File: config.mk
export PLATFORM = asap7
export DESIGN_NAME = fetch_stage
export DESIGN_NICKNAME = d
export VERILOG_FILES = /design/src/rtl/cpu_types_pkg.sv /design/src/rtl/my_types_pkg.sv /design/src/rtl/fetch_stage_ifid_latch.sv /design/src/rtl/fetch_stage.sv
export SDC_FILE = /design/constraint.sdc
export NUM_CORES = 1
export LEC_CHECK = 0
export BUFFER_PORTS_ARGS = -buffer_cell BUFx2_ASAP7_75t_R
export CORE_AREA = 3 3 15.9 16.1
export CORNER = WC
export DETAILED_ROUTE_END_ITERATION = 7
export DIE_AREA = 0 0 18.9 19.1
export PLACE_DENSITY = 0.85
export SETUP_SLACK_MARGIN = 15.0
export SLEW_MARGIN = 20
export SYNTH_ARGS = -nofsm -noshare
export SYNTH_HDL_FRONTEND = slang
export SYNTH_SLANG_ARGS = --single-unit
export TNS_END_PERCENT = 30
File: constraint.sdc
# times in ps, capacitances in fF
create_clock -name CLK -period 1550 [get_ports CLK]
set_input_delay 155 -clock CLK [delete_from_list [all_inputs] [get_ports CLK]]
set_output_delay 155 -clock CLK [all_outputs]
set_load 5 [all_outputs]
File: src/rtl/cpu_types_pkg.sv
// cpu_types_pkg: core-wide datapath types
package cpu_types_pkg;
    typedef logic [31:0] word_t;
endpackage

File: src/rtl/my_types_pkg.sv
// my_types_pkg: fetch-stage state and IF/ID latch types
package my_types_pkg;
    import cpu_types_pkg::*;
    typedef enum logic {RUN, HALTED} fetch_state_t;
    typedef struct packed {
        logic        valid;
        word_t       instr;
        logic [15:0] imm16;
        word_t       npc;
    } ifid_t;
    localparam word_t NOP_INSTR = '0;
    localparam ifid_t IFID_BUBBLE = '{valid: 1'b0, instr: NOP_INSTR, imm16: 16'h0, npc: 32'h0};
endpackage

File: src/rtl/fetch_stage_ifid_latch.sv
// ifid_latch: IF/ID pipeline register with hold and bubble-insert controls
module ifid_latch
    import my_types_pkg::*;
(
    input  logic  CLK,
    input  logic  RST,
    input  logic  hold,
    input  logic  bubble,
    input  ifid_t d,
    output ifid_t q
);
    always_ff @(posedge CLK or posedge RST)
        if (RST) q <= IFID_BUBBLE;
        else if (!hold) q <= bubble ? IFID_BUBBLE : d;
endmodule

File: src/rtl/fetch_stage.sv
// fetch_stage: PC, icache request, redirect/stall/flush/halt handling and IF/ID latch
module fetch_stage
    import cpu_types_pkg::*;
    import my_types_pkg::*;
#(
    parameter word_t PC0   = 32'h0000_0000,
    parameter int    CNT_W = 32
) (
    input  logic             CLK,
    input  logic             RST,
    input  logic             ihit,
    input  logic [31:0]      imemload,
    output logic             imemREN,
    output logic [31:0]      imemaddr,
    input  logic             stall,
    input  logic             flush,
    input  logic             redirect_en,
    input  logic [31:0]      redirect_pc,
    input  logic             halt,
    output logic             ifid_valid,
    output logic [31:0]      ifid_instr,
    output logic [15:0]      ifid_imm16,
    output logic [31:0]      ifid_npc,
    output logic             halted,
    output logic [CNT_W-1:0] fetch_count
);
    fetch_state_t state, state_n;
    word_t pc, pc_n, pc_inc;
    logic run, load, hold_ifid;
    ifid_t ifid_d, ifid_q;
    assign run       = state == RUN;
    assign pc_inc    = pc + 32'd4;
    assign load      = run && !redirect_en && !halt && !stall && !flush && ihit;
    assign hold_ifid = !run || (!redirect_en && !halt && stall);
    assign ifid_d    = '{valid: 1'b1, instr: imemload, imm16: imemload[15:0], npc: pc_inc};
    always_comb begin
        state_n = (run && !redirect_en && halt) ? HALTED : state;
        pc_n    = (run && redirect_en) ? (redirect_pc & ~32'h3) : load ? pc_inc : pc;
    end
    always_ff @(posedge CLK or posedge RST)
        if (RST) begin
            state       <= RUN;
            pc          <= PC0;
            fetch_count <= '0;
        end else begin
            state <= state_n;
            pc    <= pc_n;
            if (load) fetch_count <= fetch_count + CNT_W'(1);
        end
    ifid_latch u_ifid (
        .CLK   (CLK),
        .RST   (RST),
        .hold  (hold_ifid),
        .bubble(!load),
        .d     (ifid_d),
        .q     (ifid_q)
    );
    assign imemREN    = run;
    assign imemaddr   = pc;
    assign halted     = state == HALTED;
    assign ifid_valid = ifid_q.valid;
    assign ifid_instr = ifid_q.instr;
    assign ifid_imm16 = ifid_q.imm16;
    assign ifid_npc   = ifid_q.npc;
endmodule
# Yosys cells after proc, flatten, opt, wreduce, memory -nomap -nowiden
# Index checks and enable logic that the tools add are counted.
# W data, S select, Z words.
[totals]
register_bits = 146
in_bits = 71
[classes]
reduce_logical = 15
bitwise_logic = 1
n_addsub = 2
n_mux = 3
[op_table]
columns = ["op", "count"]
rows = [
  ["$mux W81", 1],
  ["$mux W32", 2],
  ["$add A32 B1 Y32 const B", 1],
  ["$add A32 B3 Y32 const B", 1],
  ["$logic_and A1 B1 Y1", 9],
  ["$logic_not A1 Y1", 4],
  ["$reduce_bool A2 Y1", 1],
  ["$logic_or A1 B1 Y1", 1],
  ["$not A1 Y1", 1],
]

# Logic depth before layout (Yosys ltp)
# Gate-level depths: netlist of run 1.
[logic_depth]
word_depth = 8
mapped_depth = 7
ltp_nobuf = 6

# Cells and area by module
# From an unflattened synthesis of run 1, not the netlist that was laid out.
[unflattened]
hier_cells = 677
area_unflattened_um2 = 106.172
[by_module_without_submodules]
columns = ["mod", "n_inst", "area_per_inst_um2", "cells_each"]
rows = [
  ["fetch_stage", 1, 57.781, 411],
  ["ifid_latch", 1, 48.391, 266],
]

# Least setup slack after synthesis of run 1
# OpenSTA, ideal clock, no wires.
[synth_path]
kind = "input to register"
startpoint = "input stall"
endpoint = "register fetch_count[24]"
arrival_time_ps = 532.5
setup_slack_ps = 977.6
setup_time_ps = 39.8
path_stages = 6
path_cell_list = "OR4x1 > OR4x1 > OR5x1 > BUFx2 > OR5x1 > XNOR2x1"
[synth_via]
elab_chain_cells = 4
[synth_lines]
columns = ["item", "line", "rtl"]
rows = [
  ["start, declared", "fetch_stage.sv:15", "input logic stall,"],
  ["$logic_not A1 Y1", "fetch_stage.sv:33", "assign load = run && !redirect_en && !halt && !stall && !flush && ihit;"],
  ["$logic_and A1 B1 Y1 (3 in a row)", "fetch_stage.sv:33", ""],
  ["end signal, assigned", "fetch_stage.sv:48", "if (load) fetch_count <= fetch_count + CNT_W'(1);"],
  ["end, declared", "fetch_stage.sv:25", "output logic [CNT_W-1:0] fetch_count"],
]
# No other way between the ends.
# A chain may end at the register's enable or synchronous reset.

# Worst setup path in the final report of run 1
[layout_path]
startpoint = "register state, in the netlist halted"
endpoint = "register fetch_count[31]"
[layout_via]
elab_chain_cells = 6
[layout_lines]
columns = ["item", "line", "rtl"]
rows = [
  ["start, declared", "fetch_stage.sv:27", "fetch_state_t state, state_n;"],
  ["start signal, assigned", "fetch_stage.sv:46", "state <= state_n;"],
  ["$not A1 Y1", "fetch_stage.sv:31", "assign run = state == RUN;"],
  ["$logic_and A1 B1 Y1 (5 in a row)", "fetch_stage.sv:33", ""],
]
# No other way between the ends.

==> results of run 1 <==
## state kept, by name, summed over array words and instances (netlist names)
name,cells
u_ifid.q,63
halted,1
fetch_count,32
imemaddr,30
## cell usage in the layout (no fill, tap or decap), drive strengths merged
cell / instances
BUF: 239
INV: 145
DFFASRHQN: 126
TIEHI: 126
AO21: 45
AO22: 43
XNOR2: 35
AO32: 31
OR3: 21
OR4: 18
NAND2: 17
OR2: 16
NOR2: 14
OR5: 11
AO221: 9
AND2: 7
OAI21: 7
AND3: 5
TIELO: 4
AOI21: 3
AOI211: 1
XOR2: 1
## per-layer routing
metal	GRT usage (%)	part of all wire (%)	routed length [um]
M3	14.0	41	1030
M2	16.0	32	793
M7	0	0	0
M4	6.86	19	480
M5	3.72	7.1	177
M6	0	0	0
## kinds of logic (layout without fill, tap and decap cells)
kind of cell	after synthesis	after routing	share of synthesized area, %
AND/OR/NAND/NOR	109	109	11.3
other	2	130	0.0976
flip-flops	126	126	53.3
buffers and inverters	192	384	11.2
XOR/XNOR	36	36	6.49
AO/OA/AOI/OAI	139	139	17.7
## layout make-up
class,instances,area (um2)
inverters,137,6.04
fillers,840,48.1
clock buffers,24,4.55
flip-flops and latches,126,47.8
well taps,94,2.74
repair buffers,215,15.8
multi-input cells,284,31.8
tie cells,130,5.69
clock inverters,8,0.627
## worst register-to-register path, stage by stage, from the launching register on
cell	delay [ps]
DFFASRHQNx1	158
NAND2x1	46
OR4x1	125
OR5x1	142
OR3x1	76
OR4x1	70
XNOR2x1	21
## metrics by stage
step           setup slack [ps]  utilization (%)  area, um2
2_1_floorplan               797                -       95.2
3_3_place_gp                810             67.3        110
3_5_place_dp                803             67.3        110
4_1_cts                     884             70.5        115
5_1_grt                     863             70.5        115
6_report                    878             70.5        115
## worst max path at each step
stage	start	endpoint	slack [ps]
detailed placement	redirect_en	fetch_count[31]$_DFFE_PP0P_	803
finish	halted$_DFFE_PP0P_	fetch_count[31]$_DFFE_PP0P_	878
floorplan	RST	fetch_count[0]$_DFFE_PP0P_	797
CTS	halted$_DFFE_PP0P_	fetch_count[31]$_DFFE_PP0P_	884
global route	halted$_DFFE_PP0P_	fetch_count[31]$_DFFE_PP0P_	863
global placement	redirect_en	fetch_count[31]$_DFFE_PP0P_	810
## where the power goes
part | switching, W | total (W) | internal [W]
Sequential | 0.00000646 | 0.0000635 | 0.0000568
Combinational | 0.0000237 | 0.0000394 | 0.0000149
Clock | 0.0000304 | 0.0000791 | 0.0000486
Total | 0.0000606 | 0.000182 | 0.000120
==> out/qor.yml, run 1 <==
synthesis:
  avgSynthCellArea_um2: 0.148
  ys_types: 23
  ys_ff_latch: 126
  synthFlopType: "DFFASRHQNx1"
  ys_seq_area_share_pct: 53.3
  yosysTopAreaCell: "DFFASRHQNx1"
  synthTopCellsByArea: "DFFASRHQNx1 53%, INVx1 6.7%, AO22x1 6.3%, XNOR2x2 5.7%, BUFx2 4.5%"
  synth_warnings: 1
  synth_area_um2: 89.6
  ys_top_cells_by_count: "137 x INVx1, 126 x DFFASRHQNx1, 55 x BUFx2"
  syn_inst: 604
  synth_top_cell_area_share_pct: 53.3
  synthArstFlopShare_pct: 100
  synth_most_common_cell: "INVx1"
grt:
  grt_pass1_wl_um: 3690
  overflow: 0
  grt_pass1_vias: 6296
  grt.total_usage_pct: 8.16
  grt_max_degree: 97
timing:
  hold_ws_ps: 64.7
  grt_setup_unrepaired: "no"
  period_minus_slack_ps: 672
  clock.fmax_mhz: 1490
  hold_viol: 0
  drv_slew: 0
  setup_viol: 0
  skew_ps: 7.89
  worst_pin_slew_ps: 215
  relSlewSlack_pct: 32.9
  period_share_pct: 43.3
  tns_ps: 0
floorplanning:
  num_rows: 47
  coreArea_um2: 163
  start_util_pct: 55.0
  fp.dieW_um: 18.9
  ios: 218
  die-area_um2: 361
  die_y_um: 19.1
setup_path:
  worst-path-stages: 6
  r2r_slack_ps: 878
  worstPathRequired_ps: 1638
  cp_slowest_cell: "DFFASRHQNx1"
  crit_family: "simple AND/OR/NAND/NOR gates"
  ff2ff_path_depth: 6
  rr_startpoint: "halted$_DFFE_PP0P_"
  crit_type: "register to register"
  cpPeakStageDelay_ps: 158
  worst_r2r_endpoint: "fetch_count[31]$_DFFE_PP0P_"
  cp_cell_sequence: "NAND2x1 -> OR4x1 -> OR5x1 -> OR3x1 -> OR4x1 -> XNOR2x1"
  crit_path_start_kind: "register"
  cp.arrival_ps: 759
  cp_max_fo: 15
  path_buf_inv: 0
  crit_top_cell: "OR4x1"
  end_kind: "register"
clock_network:
  cts_buffers: 17
  clkTransAtPathRegs_ps: 22
  clock_sinks: 126
  root_buffer: "BUFx4"
  clkLatencyLatePin_ps: 122
  hold_buffers: 0
  cts_resized: 0
  cts_tree: "built"
  cts_setup_buffers: 0
  clock_path_buffers: 2
  cts_htree_levels: 4
routing:
  drt_pass1_iterations: 4
  avgRoutedWirePerCell_um: 2.44
  drt_wl_total_um: 2480
  drtAntennaViolNets: 0
  route.vias.total: 6822
  via_per_inst: 6.70
  drc: 0
  first_iter_violations: 175
run:
  cap_violations: 0
pwr:
  ir_worst_vdd_v: 0.000749
  finalPower_w: 0.000182
  p_per_area_nw_per_um2: 1580
  power.leakage_nw: 1210
cells_and_area:
  instances_no_fill: 1018
  drive_above_1_share_pct: 33.0
  antenna_cells: 0
  fin_nets: 982
  area_growth_pct: 28.3
worst_hold_path:
  hp-start: "imemload[5]"
  holdPathStages: 2
  whs_endpoint: "u_ifid.q[53]$_DFFE_PP0N_"
  hold_path_class: "input pin to register"
placement:
  numPortBuffers: 211
  placedCellCount: 986
  dp_hpwl_um: 1920
  routabilityCongestion: 0.565
run_status:
  outcome: "finished, final reports clean"
(Power assumes the default switching activity.)
==> run 2: changes to the inputs <==
ABC_AREA = 1   (was unset)
CORE_AREA = 3 3 17.5 17.7   (was 3 3 15.9 16.1)
DIE_AREA = 0 0 20.5 20.7   (was 0 0 18.9 19.1)
PLACE_DENSITY = 0.83   (was 0.85)
clock period = 700 ps   (was 1550 ps; I/O delays follow)
==> run 2 against run 1 <==
Against the previous run: fmax increased by 15%; area after synthesis up 26%; flip-flop and latch count stayed put; setup slack lost 760 ps; count of clock-buffer cells in the layout is 5 lower; highest routed layer unchanged; die area up 18%; wire length rose by 29%; hold slack got worse by 60 ps.
==> out/qor.yml, run 2 <==
routing:
  drt_pass1_iterations: 4
  first_iter_violations: 166
  wl_m4_um: 371
  drtAntennaViolNets: 0
  avgRoutedWirePerCell_um: 2.35
  drt_wl_total_um: 3200
  route.vias.total: 9022
  drc: 0
  wl_m2_um: 901
  via_per_inst: 6.64
  wl_m3_um: 1620
pwr:
  clockPowerShare_pct: 32.9
  p_per_area_nw_per_um2: 3600
  intPower_w: 0.000300
  ir_worst_vdd_v: 0.00196
  power.leakage_nw: 1590
  p_seq_share_pct: 31.3
  p_sw_share_pct: 42.4
  power_frac_comb_pct: 35.7
  p_sw_w: 0.000222
setup_path:
  crit_path_start_kind: "register"
  cp_slowest_cell: "DFFASRHQNx1"
  cp_max_fo: 39
  crit_type: "register to register"
  worstPathRequired_ps: 782
  end_kind: "register"
  cp.arrival_ps: 666
  ff2ff_path_depth: 5
  cpPeakStageDelay_ps: 137
  cp_cell_sequence: "AND2x2 -> INVx2 -> AND2x2 -> INVx2 -> OAI22x1"
synthesis:
  ys_ff_latch: 126
  synth_top_cell_area_share_pct: 42.2
  ys_top_cells_by_count: "144 x INVx1, 126 x DFFASRHQNx1, 102 x NAND2x1"
  yosysTopAreaCell: "DFFASRHQNx1"
  ys_types: 33
  synthArstFlopShare_pct: 100
  ys_seq_area_share_pct: 42.2
  synthFlopType: "DFFASRHQNx1"
  synthTopCellsByArea: "DFFASRHQNx1 42%, NAND2x1 7.9%, NOR2x1 7.3%, INVx1 5.6%, OAI21x1 5.6%"
  synth_warnings: 1
  synth_most_common_cell: "INVx1"
  syn_inst: 840
  avgSynthCellArea_um2: 0.135
  synth_area_um2: 113
timing:
  tns_ps: 0
  setup_slack_ps: 116
  worst_pin_slew_ps: 193
  skew_ps: 8.97
  setup_viol: 0
  drv_slew: 0
  period_share_pct: 83.4
  clock.fmax_mhz: 1710
  grt_setup_unrepaired: "no"
  relSlewSlack_pct: 39.6
  hold_viol: 0
  hold_ws_ps: 4.50
  period_minus_slack_ps: 584
cells_and_area:
  multi_input_area_um2: 51.6
  layout_common_cells: "325 x BUFx2, 143 x INVx1, 126 x DFFASRHQNx1, 126 x TIEHIx1, 102 x NAND2x1"
  area_growth_pct: 28.4
  largest_reg_flops: 63
  antenna_cells: 0
  ff_latch_area_um2: 47.8
  largest-register: "u_ifid.q"
  drive_above_1_share_pct: 36.4
  final_common_cell: "BUFx2"
  nFillCells: 1037
  fin_nets: 1310
clock_network:
  clock_path_buffers: 2
  cts_resized: 0
  cts_buffers: 17
  clkLatencyLatePin_ps: 125
  cts_setup_buffers: 0
  clock_sinks: 126
  cts_htree_levels: 4
  cts_tree: "built"
  root_buffer: "BUFx4"
  clkTransAtPathRegs_ps: 23
worst_hold_path:
  hold_path_class: "input pin to register"
  holdPathStages: 4
floorplanning:
  coreArea_um2: 207
  num_rows: 53
  start_util_pct: 54.7
  fp.dieW_um: 20.5
  ios: 218
  die_y_um: 20.7
  die-area_um2: 424
grt:
  grt_max_degree: 67
  overflow: 0
  grt.total_usage_pct: 8.83
  grt_pass1_vias: 8375
  grt_pass1_wl_um: 4700
placement:
  place_ws_ps: 132
  dp_hpwl_um: 2390
  routabilityCongestion: 0.548
  numPortBuffers: 211
run_status:
  outcome: "finished, final reports clean"
run:
  cap_violations: 0
[run 2: cell types whose count changed after synthesis, moves of 15 or more]
cell	change
NAND2x1	+85
NOR2x1	+80
OAI21x1	+47
AO22x1	-43
AO21x1	-33
XNOR2x2	-32
AND2x2	+28
AOI22x1	+25
XOR2x2	+23
AND3x1	+17
OR4x1	-17
AOI21x1	+16
OR2x2	-16
OR3x1	-15
[run 2: logic make-up after synthesis]
kind of cell / Yosys count / synth area share [%]
and+or+nand+nor: 302 / 25.6
other: 2 / 0.0773
buffers and inverters: 230 / 12.1
AOI/OAI and AO/OA: 156 / 16.6
DFF: 126 / 42.2
xor gates and xnor gates: 24 / 3.40
[run 2: worst max-delay path: cells and delay by family, from the launching register on]
kind                   cells  cell delay, ps
buffers and inverters      2             172
flip-flops                 1             137
AO/OA/AOI/OAI              1              35
AND/OR/NAND/NOR            2             192
[run 2: layer usage]
metal  vias to the layer above  share of wire (%)  global-route usage (%)
M6                           0                  0                       0
M2                        4751                 28                    16.1
M1                        3280                  -                       -
M5                           0                9.5                    5.03
M3                         754                 51                    18.6
M7                           -                  0                       0
M4                         237                 12                    3.31
[run 2: final cells by class]
cell class	instances	area share, %
Clock buffer	19	2.56
Clock inverter	13	1.30
Inverter	150	4.62
Multi-Input combinational cell	482	35.5
Sequential cell	126	32.9
Tap cell	106	2.13
Tie cell	130	3.91
Timing Repair Buffer	332	17.1
[run 2: path summary, 6_finish.rpt]
path	startpoint	endpoint	slack (ps)
hold reg to reg	u_ifid.q[13]$_DFFE_PP0N_	u_ifid.q[13]$_DFFE_PP0N_	84
hold / removal	redirect_pc[23]	imemaddr[23]$_DFFE_PP0P_	5
setup reg to reg	halted$_DFFE_PP0P_	u_ifid.q[15]$_DFFE_PP0N_	116
min in group asynchronous	RST	u_ifid.q[72]$_DFFE_PP0N_	12
max in group asynchronous	RST	u_ifid.q[24]$_DFFE_PP0N_	498
setup / recovery	halted$_DFFE_PP0P_	u_ifid.q[15]$_DFFE_PP0N_	116
[run 2: repair_timing]
action	in CTS	in global routing
hold buffers	99	10
endpoints found under the hold margin	58	21
setup endpoints to repair	0	0
[run 2: through the flow]
stage	instance area, um2	utilization, %	instances	total power, W
after floorplan	119	-	968	0.000304
after global routing	145	70.2	1358	0.000540
after CTS	144	69.6	1346	0.000522
after global placement	131	63.2	1213	0.000342
after detailed placement	131	63.4	1215	0.000344
final	145	70.2	1358	0.000523
[run 2: power groups by stage]
stage / Sequential (W) / Combinational, W / Clock, W
finish: 0.000164 / 0.000187 / 0.000172
global route: 0.000165 / 0.000196 / 0.000178
floorplan: 0.000162 / 0.000142 / 0
detailed placement: 0.000166 / 0.000177 / 0
global placement: 0.000166 / 0.000176 / 0
CTS: 0.000164 / 0.000185 / 0.000173
==> run 3: changes to the inputs <==
clock period = 550 ps   (was 700 ps; I/O delays follow)
==> run 3 against run 2 <==
Against the previous run: global-route usage decreased by 0.21 points; utilization increased by 0.48 points; critical path depth increased by 1; sequential share of layout area decreased by 0.22 points; flip-flop and latch count unchanged; combinational power increased by 29%; cell count increased by 1.3%; via count decreased by 0.16%; count of clock-buffer cells in the layout increased by 1.
==> out/qor.yml, run 3 (synthesis results as in run 2) <==
routing:
  wl_m4_um: 374
  avgRoutedWirePerCell_um: 2.26
  drc: 0
  via_per_inst: 6.55
  drt_wl_total_um: 3110
  first_iter_violations: 128
  drtAntennaViolNets: 0
  drt_pass1_iterations: 4
  wl_m2_um: 856
  route.vias.total: 9008
  wl_m3_um: 1580
clock_network:
  clkLatencyLatePin_ps: 124
  cts_htree_levels: 4
  cts_setup_buffers: 0
  clock_path_buffers: 2
  root_buffer: "BUFx4"
  cts_buffers: 17
  clock_sinks: 126
  cts_tree: "built"
  clkTransAtPathRegs_ps: 22
timing:
  grt_setup_unrepaired: "no"
  skew_ps: 8.40
  drv_slew: 0
  period_minus_slack_ps: 506
  clock.fmax_mhz: 1980
  worst_pin_slew_ps: 161
  hold_viol: 0
  period_share_pct: 92.0
  setup_viol: 0
  relSlewSlack_pct: 49.8
  tns_ps: 0
floorplanning:
  coreArea_um2: 207
  fp.dieW_um: 20.5
  die-area_um2: 424
  die_y_um: 20.7
  ios: 218
  start_util_pct: 54.7
  num_rows: 53
cells_and_area:
  largest_reg_flops: 63
  final_common_cell: "BUFx2"
  antenna_cells: 0
  largest-register: "u_ifid.q"
  instances_no_fill: 1376
  area_growth_pct: 29.3
  drive_above_1_share_pct: 37.3
  nFillCells: 1007
  layout_common_cells: "342 x BUFx2, 143 x INVx1, 126 x DFFASRHQNx1, 126 x TIEHIx1, 102 x NAND2x1"
  fin_nets: 1328
pwr:
  p_per_area_nw_per_um2: 4540
  power.leakage_nw: 1620
  ir_worst_vdd_v: 0.00194
grt:
  grt_pass1_vias: 8439
  grt_pass1_wl_um: 4610
  grt_max_degree: 78
  grt.total_usage_pct: 8.62
  overflow: 0
setup_path:
  crit_path_start_kind: "register"
  cp_max_fo: 18
  worstPathRequired_ps: 632
  worst_r2r_endpoint: "u_ifid.q[11]$_DFFE_PP0N_"
  crit_type: "register to register"
  end_kind: "register"
  cp.arrival_ps: 588
  r2r_slack_ps: 44
  rr_startpoint: "halted$_DFFE_PP0P_"
  ff2ff_path_depth: 6
worst_hold_path:
  hp-start: "redirect_pc[6]"
  hold_path_class: "input pin to register"
  holdPathStages: 3
  whs_endpoint: "imemaddr[6]$_DFFE_PP0P_"
placement:
  numPortBuffers: 211
  dp_hpwl_um: 2380
  routabilityCongestion: 0.560
  placedCellCount: 1219
run:
  cap_violations: 0
run_status:
  outcome: "finished, final reports clean"
run 3: cell type report:
type	instances	area (um2)	area share, %
multi-input cells	482	51.6	35.3
flip-flops and latches	126	47.8	32.6
repair buffers	350	26.6	18.2
inverters	150	6.74	4.60
tie cells	130	5.69	3.88
clock buffers	20	3.82	2.61
well taps	106	3.09	2.11
clock inverters	12	1.05	0.717
run 3: worst max-delay path, cell delays in order, from the launching register on:
cell	delay (ps)
DFFASRHQNx1	110
BUFx2	55
AND2x2	40
INVx2	44
AND2x2	96
INVx2	76
OAI22x1	34
run 3: power by group:
part	total [W]	switching (W)	leakage, nW	internal [W]
sequential	0.000208	0.0000307	256	0.000178
clock	0.000214	0.0000927	95.0	0.000121
combinational	0.000242	0.000154	1270	0.0000862
total	0.000664	0.000278	1620	0.000385
run 3: metrics by stage:
stage          cell area (um2)  utilization [%]  setup WS [ps]  hold slack [ps]  total power (W)
6_report                   146             70.7           43.8             7.02         0.000664
5_1_grt                    146             70.7           29.0             1.11         0.000685
4_1_cts                    145             70.2           53.6            0.555         0.000664
3_5_place_dp               132             63.7           59.9             82.9         0.000440
3_3_place_gp               131             63.5           65.8             82.7         0.000437
2_1_floorplan              119                -           90.7             59.1         0.000387
run 3: worst max-delay path by stage:
stage / startpoint / endpoint / slack (ps) / cells past startpoint
after floorplan: halted$_DFFE_PP0P_ / fetch_count[20]$_DFFE_PP0P_ / 91 / 6
after global placement: halted$_DFFE_PP0P_ / u_ifid.q[14]$_DFFE_PP0N_ / 66 / 6
after detailed placement: halted$_DFFE_PP0P_ / u_ifid.q[17]$_DFFE_PP0N_ / 60 / 6
after CTS: halted$_DFFE_PP0P_ / u_ifid.q[11]$_DFFE_PP0N_ / 54 / 6
after global routing: halted$_DFFE_PP0P_ / u_ifid.q[11]$_DFFE_PP0N_ / 29 / 6
final: halted$_DFFE_PP0P_ / u_ifid.q[11]$_DFFE_PP0N_ / 44 / 6
run 3: repair_timing:
item	in CTS	in global routing
gates resized for setup	0	0
endpoints found under the setup margin	0	0
endpoints found under the hold margin	115	18
hold buffers	119	4
run 3: metal layers:
layer / track usage [%] / share of wire [%] / vias up
M1: - / - / 3316
M2: 15.2 / 27 / 4751
M5: 5.17 / 9.9 / 0
M6: 0 / 0 / 0
M7: 0 / 0 / -
M4: 3.50 / 12 / 216
M3: 18.2 / 51 / 725
